$ cat config.mk
export PLATFORM = asap7
export DESIGN_NAME = fa_call_dispatcher
export DESIGN_NICKNAME = d
export VERILOG_FILES = /design/src/rtl/fa_call_dispatcher.sv
export SDC_FILE = /design/constraint.sdc
export NUM_CORES = 1
export LEC_CHECK = 0
export BUFFER_PORTS_ARGS = -buffer_cell BUFx2_ASAP7_75t_R
export CORE_MARGIN = 0.75
export CORE_UTILIZATION = 59
export CORNER = TC
export DETAILED_ROUTE_END_ITERATION = 16
export HOLD_SLACK_MARGIN = 12.0
export PLACE_DENSITY = 0.87
export SLEW_MARGIN = 25
export SYNTH_ARGS = -nofsm -noshare
export SYNTH_HDL_FRONTEND = slang
export SYNTH_SLANG_ARGS = --single-unit
$ cat constraint.sdc
# times in ps, capacitances in fF
create_clock -name clk -period 622 [get_ports clk]
set_clock_uncertainty 20 [all_clocks]
set_input_delay 124.4 -clock clk [delete_from_list [all_inputs] [get_ports clk]]
set_output_delay 124.4 -clock clk [all_outputs]
set_load 5 [all_outputs]
$ cat src/rtl/fa_call_dispatcher.sv
// Seat call lights with round-robin attendant dispatch (IDLE -> DISPATCH -> SERVING).
// Define FA_CALL_TIMEOUT_EN to build the dispatch-acknowledge timeout that drives escalate.
module fa_call_dispatcher #(
  parameter int N_SEATS        = 8,
  parameter int TIMEOUT_CYCLES = 1000
) (
  input  logic               clk,
  input  logic               rst_n,
  input  logic [N_SEATS-1:0] call_button,
  input  logic [N_SEATS-1:0] cancel_button,
  input  logic               attendant_ack,
  input  logic               attendant_done,
  output logic [N_SEATS-1:0] light_state,
  output logic               dispatch_valid,
  output logic [3:0]         dispatch_seat,
  output logic               busy,
  output logic               escalate
);

  typedef enum logic [1:0] {IDLE, DISPATCH, SERVING} state_t;

  localparam logic [N_SEATS-1:0] ONE = {{(N_SEATS-1){1'b0}}, 1'b1};

  if (N_SEATS < 2 || N_SEATS > 16 || TIMEOUT_CYCLES < 1) begin : g_bad_params
    $error("fa_call_dispatcher: N_SEATS must be 2..16 and TIMEOUT_CYCLES >= 1");
  end

  state_t             r_state;
  logic [N_SEATS-1:0] r_light;
  logic               r_valid;
  logic [3:0]         r_seat;
  logic               r_busy;
  logic [3:0]         r_last;

  logic [N_SEATS-1:0] w_seat_mask;
  logic [N_SEATS-1:0] w_light_base;
  logic [N_SEATS-1:0] w_light_next;
  logic               w_offer_drop;
  logic               w_found;
  logic [3:0]         w_pick;
  logic [4:0]         w_idx;

  // Plain per-seat rule: call sets, cancel clears, call wins a tie.
  assign w_seat_mask  = ONE << r_seat;
  assign w_light_base = call_button | (r_light & ~cancel_button);
  assign w_offer_drop = !attendant_ack && ((w_light_base & w_seat_mask) == '0);

  // NOTE: every always_comb output gets a default first, so no path leaves it unassigned (no latch).
  always_comb begin
    w_light_next = w_light_base;
    case (r_state)
      DISPATCH: if (attendant_ack) w_light_next = w_light_base | w_seat_mask;
      SERVING: begin
        if (attendant_done)
          w_light_next = (w_light_base & ~w_seat_mask) | (call_button & w_seat_mask);
        else
          w_light_next = w_light_base | w_seat_mask;
      end
      default: ;
    endcase
  end

  // NOTE: blocking assignments here are intentional; w_idx is a loop-local scratch value.
  always_comb begin
    w_found = 1'b0;
    w_pick  = '0;
    w_idx   = '0;
    for (int k = 0; k < N_SEATS; k++) begin
      w_idx = 5'(r_last) + 5'd1 + 5'(k);
      if (w_idx >= 5'(N_SEATS)) w_idx = w_idx - 5'(N_SEATS);
      if (!w_found && (((r_light >> w_idx) & ONE) != '0)) begin
        w_found = 1'b1;
        w_pick  = w_idx[3:0];
      end
    end
  end

  // NOTE: sequential state uses non-blocking assignments only.
  always_ff @(posedge clk or negedge rst_n) begin
    if (!rst_n) begin
      r_state <= IDLE;
      r_light <= '0;
      r_valid <= 1'b0;
      r_seat  <= '0;
      r_busy  <= 1'b0;
      r_last  <= 4'(N_SEATS - 1);
    end else begin
      r_light <= w_light_next;
      case (r_state)
        IDLE: begin
          if (w_found) begin
            r_seat  <= w_pick;
            r_valid <= 1'b1;
            r_state <= DISPATCH;
          end
        end
        DISPATCH: begin
          if (attendant_ack) begin
            r_valid <= 1'b0;
            r_busy  <= 1'b1;
            r_last  <= r_seat;
            r_state <= SERVING;
          end else if (w_offer_drop) begin
            r_valid <= 1'b0;
            r_state <= IDLE;
          end
        end
        SERVING: begin
          if (attendant_done) begin
            r_busy  <= 1'b0;
            r_state <= IDLE;
          end
        end
        default: begin
          r_valid <= 1'b0;
          r_busy  <= 1'b0;
          r_state <= IDLE;
        end
      endcase
    end
  end

`ifdef FA_CALL_TIMEOUT_EN
  localparam int TW = $clog2(TIMEOUT_CYCLES + 1);

  logic [TW-1:0] r_timer;
  logic          r_escalate;

  // Counts cycles the offer stays open; saturates so escalate latches until the offer ends.
  always_ff @(posedge clk or negedge rst_n) begin
    if (!rst_n) begin
      r_timer    <= '0;
      r_escalate <= 1'b0;
    end else if (r_state == DISPATCH && !attendant_ack && !w_offer_drop) begin
      if (r_timer != TW'(TIMEOUT_CYCLES)) r_timer <= r_timer + 1'b1;
      if (r_timer == TW'(TIMEOUT_CYCLES - 1)) r_escalate <= 1'b1;
    end else begin
      r_timer    <= '0;
      r_escalate <= 1'b0;
    end
  end

  assign escalate = r_escalate;
`else
  assign escalate = 1'b0;
`endif

  assign light_state    = r_light;
  assign dispatch_valid = r_valid;
  assign dispatch_seat  = r_seat;
  assign busy           = r_busy;

endmodule

# ---- Word-level counts from Yosys, hierarchy flattened
# Cells that the tools add are included.
dict set report totals {
  regBits 20
  latch_bits 0
  ram_bits 0
  romBits 0
  inputBits 20
  elab_cells 118
  memories 0
}
dict set report op_classes {
  add_sub_neg 16
  multipliers 0
  div 0
  magnitude_cmp 8
  eq_ne 6
  shifts 9
  muxes 39
  bitwise 11
  n_reduce_logical 23
}
# op n
set ops {}
lappend ops {{$shr 8x5->1} 8}
lappend ops {{$ge 5x4->1 const B} 8}
lappend ops {{$mux 5} 8}
lappend ops {{$sub 5x4->5 const B} 8}
lappend ops {{$and 8x8->8} 4}
lappend ops {{$mux 4} 8}
lappend ops {{$or 8x8->8} 3}
lappend ops {{$add 5x3->5 const B} 4}
lappend ops {{$mux 8} 2}
lappend ops {{$not 8->8} 2}
lappend ops {{$pmux 8 s2} 1}
lappend ops {{$mux 1} 13}
lappend ops {{$add 5x2->5 const B} 2}
lappend ops {{$reduce_and 3->1} 3}
lappend ops {{$logic_and 1x1->1} 8}
lappend ops {{$logic_not 1->1} 8}
lappend ops {{$logic_not 8->1} 1}
lappend ops {{$mux 2} 4}
lappend ops {{$shl 1x4->8 const A} 1}
lappend ops {{$ne 2x2->1 const B} 3}
lappend ops {{$pmux 1 s3} 2}
lappend ops {{$pmux 2 s3} 1}
lappend ops {{$add 4x1->5 const B} 1}
lappend ops {{$add 5x1->5 const B} 1}
lappend ops {{other kinds (6)} 8}

# ---- Depth between registers and ports, before layout
# Gate-level depths: netlist of the first run.
dict set report logic_depth {
  word_depth 28
  ltp_mapped 8
  ltp_nobuf 7
}

# ---- Worst setup path before layout of the first run
# Ideal clock, no wire load.
dict set report synth_timing {
  path_kind {reg2reg}
  from {register r_last[1]}
  to {register r_seat[2] (netlist: dispatch_seat[2])}
  arrival_ps 368.6
  required_ps 583.0
  setup_slack_ps 214.4
  stages_incl_launch_ff 9
  n_path_buf 2
  period_less_slack_ps 407.6
  path_cell_list {DFFASRHQNx1 BUFx12f BUFx4f OA211x2 OR3x1 AO222x2 OR5x1 NAND2x1 OA31x2}
}
dict set report synth_via {
  elab_chain_cells 27
  elab_cells_between_ends 71
}
# item line
set synth_rtl {}
lappend synth_rtl {{from (decl)} 33} ;# logic [3:0] r_last;
lappend synth_rtl {{from (signal assigned)} 86} ;# r_last <= 4'(N_SEATS - 1);
lappend synth_rtl {{from (signal assigned)} 101} ;# r_last <= r_seat;
lappend synth_rtl {{$add 4x1->5 *} 69} ;# w_idx = 5'(r_last) + 5'd1 + 5'(k);
lappend synth_rtl {{parallel branches: the longest is 26 deep, another holds $add 5x1->5} --}
lappend synth_rtl {{to (signal assigned)} 92} ;# r_seat <= w_pick;
lappend synth_rtl {{to (decl)} 31} ;# logic [3:0] r_seat;
# Every way passes the cells marked *.
# A chain may end at the register's enable or synchronous reset.

# ---- Final worst setup path of the first run
dict set report layout_timing {
  from {register r_last[0]}
  to {register r_seat[2] (netlist: dispatch_seat[2])}
}
# The elaborated chain is that of the path after synthesis.

==> flow_summary.yaml, run 1 <==
synthesis:
  synthCells: 244
  synth_area_leaders: "DFFASRHQNx1 23%, OA211x2 7.5%, NAND2x1 6.2%"
  synth_cell_types: 42
  ys_warn_count: 1
  syn_area_um2: 29.5
  synth.largest_area_cell: "DFFASRHQNx1"
  synth_commonest_cells: "24 x INVx1, 21 x NAND2x1, 21 x OR3x1"
  ys_seq_area_frac: 0.231
  avgSynthCellArea_um2: 0.121
  synth_flop_cell: "DFFASRHQNx1"
  synth_seq_cells: 18
  synth_top_area_frac: 0.231
  yosys.cell_count.top_type: "INVx1"
  async_flop_share: 1.00
worst_setup_path:
  crit_fanout: 13
  path_cells: "INVx1, OA211x2, OR3x2, AO222x2, OR5x1, NAND2x1, OA31x2"
  max_stage_delay_ps: 104
  worstReg2RegStart: "r_last[0]"
  crit_type: "reg -> reg"
  path_buf_inv: 1
  worstSetupStartpointType: "flop"
  cpLargestDelayFamily: "compound AO/OA/AOI/OAI gates"
  worstPathRequired_ps: 634
  slowest_stage: "DFFASRHQNx1"
  rrSetupSlack_ps: 141
  end_kind: "flop"
  arrival_ps: 492
  worstReg2RegEnd: "dispatch_seat[2]"
  reg2reg_depth: 7
global_routing:
  grt_max_degree: 34
  grt_pass1_wl_um: 1010
  grt-ovfl-total: 0
  track_usage: 0.104
  grt_pass1_vias: 2223
clock_tree:
  clock_latency_ps: 46
  clk_pin_slew_ps: 34
  hold_buffers: 0
  cts.sinks: 18
  max-clock-path-buffers: 2
  ctsHtreeMaxLevel: 1
  cts_root_buffer: "BUFx2"
  cts_resized: 0
  cts_setup_buffers: 0
  cts_tree: "built"
  cts_buffers: 3
route:
  routedWlPerCell_um: 1.86
  wl_m2_um: 212
  drcViolationCount: 0
  drt_pre_antenna_iters: 4
  m4_length_um: 79
  wl_m3_um: 314
  ant_nets: 0
  first_iter_violations: 102
  vias_per_cell: 7.54
  wirelength_um: 620
  vias: 2518
timing:
  min_period_ps: 481
  worst_slew_pin_slew_ps: 110
  fin_tns_setup_ps: 0
  period_share: 0.773
  max_freq_ghz: 2.08
  final_max_slew_viol_count: 0
  rsz0062_at_grt: "no"
  relSlewSlack: 0.655
  final-setup-viol-count: 0
  final_hold_viol_count: 0
floorplanning:
  start_util: 0.623
  fp.dieH_um: 8.57
  core-area_um2: 47.4
  die_w_um: 8.57
  pin_count: 35
  die_area_um2: 73.5
  rows: 25
outcome:
  outcome: "complete, no violations"
final_layout:
  final_core_util: 0.701
  drive_gt1_frac: 0.380
  area_delta_synth_final_pct: 12.4
  final_cell_area_um2: 33.2
  n_fill_cell: 249
  antenna_cells: 0
  finalNetCount: 305
flow_run:
  cap_violations: 0
placement:
  place_congestion: 0.577
  dp_hpwl_um: 507
  placed_area_um2: 32.8
  port_buffers: 32
hold_path:
  hold_class: "reg -> reg"
  holdCritStartpoint: "dispatch_valid"
  hold_end: "dispatch_valid"
  holdPathStages: 2
power:
  p_leak_nw: 21.9
  power_density_nw_per_um2: 13600
  ir_drop_uv: 2610
  design_power_total_uw: 450
per-layer routing:
| layer | vias up | global-route usage | share of wire |
|---|---|---|---|
| M7 | - | 0 | 0 |
| M6 | 0 | 0 | 0 |
| M5 | 0 | 0.0202 | 0.021 |
| M4 | 30 | 0.0203 | 0.13 |
| M3 | 218 | 0.214 | 0.51 |
| M2 | 1312 | 0.245 | 0.34 |
| M1 | 958 | - | - |
power breakdown:
group / switching, mW / total (mW) / internal (mW)
Sequential: 0.0262 / 0.0774 / 0.0511
Combinational: 0.191 / 0.351 / 0.161
Clock: 0.0110 / 0.0214 / 0.0104
Total: 0.228 / 0.450 / 0.222
worst register-to-register path: stages (launching register included):
cell and delay, ps:
DFFASRHQNx1 104, INVx1 56, OA211x2 70, OR3x2 47, AO222x2 53, OR5x1 60
NAND2x1 25, OA31x2 33
logic make-up after synthesis:
| family | Yosys count | synth area share |
|---|---|---|
| other | 2 | 0.00296 |
| buffers and inverters | 41 | 0.0864 |
| AO/OA/AOI/OAI | 74 | 0.317 |
| flip-flops | 18 | 0.231 |
| XOR/XNOR | 6 | 0.0326 |
| AND/OR/NAND/NOR | 103 | 0.330 |
stage by stage:
| stage | hold slack [ps] | setup slack [ps] | instances |
|---|---|---|---|
| final | 57.0 | 141 | 334 |
| after global routing | 60.1 | 131 | 334 |
| after CTS | 56.9 | 151 | 334 |
| after detailed placement | 59.0 | 155 | 330 |
| after global placement | 58.3 | 161 | 330 |
| after floorplan | 55.3 | 214 | 262 |
state kept, by name, indices dropped and copies added (netlist names):
register,cells
light_state,8
dispatch_seat,3
r_last,3
r_state,2
busy,1
dispatch_valid,1
cell type report:
cell class | instances | area [um^2] | area share
clock buffers | 4 | 0.394 | 0.0119
inverters | 26 | 1.17 | 0.0351
multi-input cells | 183 | 20.1 | 0.604
flip-flops and latches | 18 | 6.82 | 0.206
well taps | 50 | 1.46 | 0.0439
tie cells | 20 | 0.875 | 0.0264
repair buffers | 33 | 2.42 | 0.0729
worst max-delay path by stage:
stage,from,to,cells after the start
6_report,r_last[0],dispatch_seat[2],7
5_1_grt,r_last[0],dispatch_seat[2],7
4_1_cts,r_last[0],dispatch_seat[2],7
3_5_place_dp,r_last[0],dispatch_seat[2],7
3_3_place_gp,r_last[0],dispatch_seat[2],7
2_1_floorplan,r_last[1],dispatch_seat[2],8
cells in the final DEF, fill, tap and decap left out, drive strengths merged:
cell       Yosys  layout
DFFASRHQN     18      18
OR5            4       4
TIEHI          1      18
OA211         19      19
AO211          3       3
OAI22          1       1
OR4            8       8
AO21           9       9
AND4           2       2
OA31           2       2
OR3           23      23
OA21          12      12
AND5           1       1
OR2            7       7
NAND2         21      21
NOR3           3       3
INV           26      26
AO221          5       5
AO33           2       2
BUF           15      37
OAI21          5       5
XOR2           1       1
AOI211         1       1
TIELO          1       2
AO222          1       1
AND2          13      13
NOR2          12      12
XNOR2          5       5
AOI22          4       4
AO31           1       1
AO32           7       7
AO22           2       2
AND3           8       8
NAND3          1       1
No activity file was read; power rests on OpenSTA's default activity.
==> run 2, diff against run 1 <==
CORE_UTILIZATION = 52   (was 59)
PLACE_DENSITY = 0.82   (was 0.87)
clock period = 400 ps   (was 622 ps; I/O delays follow)
==> run 2 against run 1 <==
Via count up 2.9%. Die area up 11%. Critical endpoint unchanged. Sequential power up 43%. Core utilization down 7.2 points. The flow now finishes with violations (negative setup slack). Maximum frequency up 18%. Global-route usage down 0.24 points. Cell area up 3.6%. Critical path type unchanged. Wire length up 6.5%. Register-to-register slack worse by 150 ps. Critical path depth up 1. Cell count up 4.2%.
==> flow_summary.yaml, run 2 (synthesis gave the netlist of run 1 again) <==
outcome:
  outcome: "finished with violations"
  failed_checks: "negative setup slack"
timing:
  final-setup-viol-count: 1
  final_max_slew_viol_count: 0
  fin_tns_setup_ps: -8.64
  setup_slack_ps: -8.64
  worst_slew_pin_slew_ps: 111
  period_share: 1.02
  rsz0062_at_grt: "yes"
  max_freq_ghz: 2.45
  final_hold_viol_count: 0
  relSlewSlack: 0.654
  min_period_ps: 409
placement:
  place_congestion: 0.631
  port_buffers: 32
  dp_hpwl_um: 533
worst_setup_path:
  worstPathRequired_ps: 411
  worstSetupStartpointType: "flop"
  rrSetupSlack_ps: -9
  end_kind: "flop"
  crit_type: "reg -> reg"
  arrival_ps: 419
  crit_fanout: 33
  max_stage_delay_ps: 65
  slowest_stage: "DFFASRHQNx1"
  path_cells: "BUFx10, NOR2x2, XNOR2x2, OR3x1, AO222x2, OR5x1, NAND2x1, OA31x2"
clock_tree:
  cts_root_buffer: "BUFx2"
  max-clock-path-buffers: 2
  clock_latency_ps: 46
  hold_buffers: 0
  cts_tree: "built"
  ctsHtreeMaxLevel: 1
  clk_pin_slew_ps: 31
  cts_buffers: 3
  cts.sinks: 18
final_layout:
  finalNetCount: 315
  antenna_cells: 0
  largest_reg_flops: 8
  final_cell_mix: "35 x BUFx2, 24 x INVx1, 21 x NAND2x1, 21 x OR3x1, 19 x OA211x2"
  area_delta_synth_final_pct: 16.4
  drive_gt1_frac: 0.405
  n_fill_cell: 309
  layout_commonest_cell: "BUFx2"
global_routing:
  grt-ovfl-total: 0
  grt_pass1_wl_um: 1030
  grt_pass1_vias: 2247
  track_usage: 0.101
  grt_max_degree: 34
route:
  vias_per_cell: 7.45
  drt_pre_antenna_iters: 4
  drcViolationCount: 0
  routedWlPerCell_um: 1.90
  ant_nets: 0
  first_iter_violations: 52
  vias: 2592
  wirelength_um: 660
floorplanning:
  start_util: 0.540
  fp.dieH_um: 9.04
  die_area_um2: 81.6
  die_w_um: 9.04
  pin_count: 35
  rows: 27
  core-area_um2: 54.7
power:
  power_density_nw_per_um2: 21500
  p_leak_nw: 23.5
  design_power_total_uw: 739
  ir_drop_uv: 4620
hold_path:
  hold_class: "in -> async"
flow_run:
  cap_violations: 0
## run 2: cell types whose count changed in the layout (fill, tap and decap cells not counted), sizes merged
cell	change
BUF	+10
## run 2: path summary, 6_finish.rpt
kind | startpoint | end | cells after the start
max in group asynchronous | rst_n | r_last[0] | 1
setup reg to reg | r_last[1] | dispatch_seat[2] | 8
setup / recovery | r_last[1] | dispatch_seat[2] | 8
hold / removal | rst_n | light_state[0] | 1
min in group clk | call_button[5] | light_state[5] | 2
hold reg to reg | busy | busy | 2
## run 2: critical path, delay by kind of cell (launching register included)
kind | cells | cell delay (ps)
DFF | 1 | 65
xor gates and xnor gates | 1 | 43
and+or+nand+nor | 4 | 137
AOI/OAI and AO/OA | 2 | 84
buffers and inverters | 1 | 36
## run 2: area by class of cell
class / count / area, um^2 / share of cell area
Sequential cell: 18 / 6.82 / 0.198
Timing Repair Buffer: 43 / 3.47 / 0.101
Tap cell: 54 / 1.57 / 0.0458
Clock buffer: 4 / 0.394 / 0.0115
Tie cell: 20 / 0.875 / 0.0254
Multi-Input combinational cell: 183 / 20.1 / 0.584
Inverter: 26 / 1.17 / 0.0339
## run 2: what timing repair did
action	CTS	global route
resized for setup	1	0
endpoints found under the setup margin	1	1
setup buffers	0	0
## run 2: metal layers
| metal | global-route usage | wire length (um) | vias to the layer above |
|---|---|---|---|
| M5 | 0.0235 | 19 | 2 |
| M4 | 0.0193 | 71 | 31 |
| M7 | 0 | 1 | - |
| M3 | 0.216 | 336 | 217 |
| M6 | 0 | 0 | 2 |
| M1 | - | - | 978 |
| M2 | 0.230 | 232 | 1362 |
## run 2: where the power goes
group,internal (mW),switching (mW),leakage [nW]
sequential,0.0795,0.0313,3.35
clock,0.0161,0.0166,0.443
combinational,0.276,0.319,19.7
## run 2: stage by stage
step / cells / hold WS, ps / cell area (um^2) / worst slack (ps) / utilization
after floorplan: 262 / 33.3 / 30.3 / 0.907 / -
after global placement: 344 / 58.2 / 33.9 / 9.28 / 0.620
after detailed placement: 344 / 59.2 / 33.9 / 1.94 / 0.620
after CTS: 348 / 19.4 / 34.4 / -1.76 / 0.628
after global routing: 348 / 17.8 / 34.4 / -10.9 / 0.628
final: 348 / 18.4 / 34.4 / -8.64 / 0.628
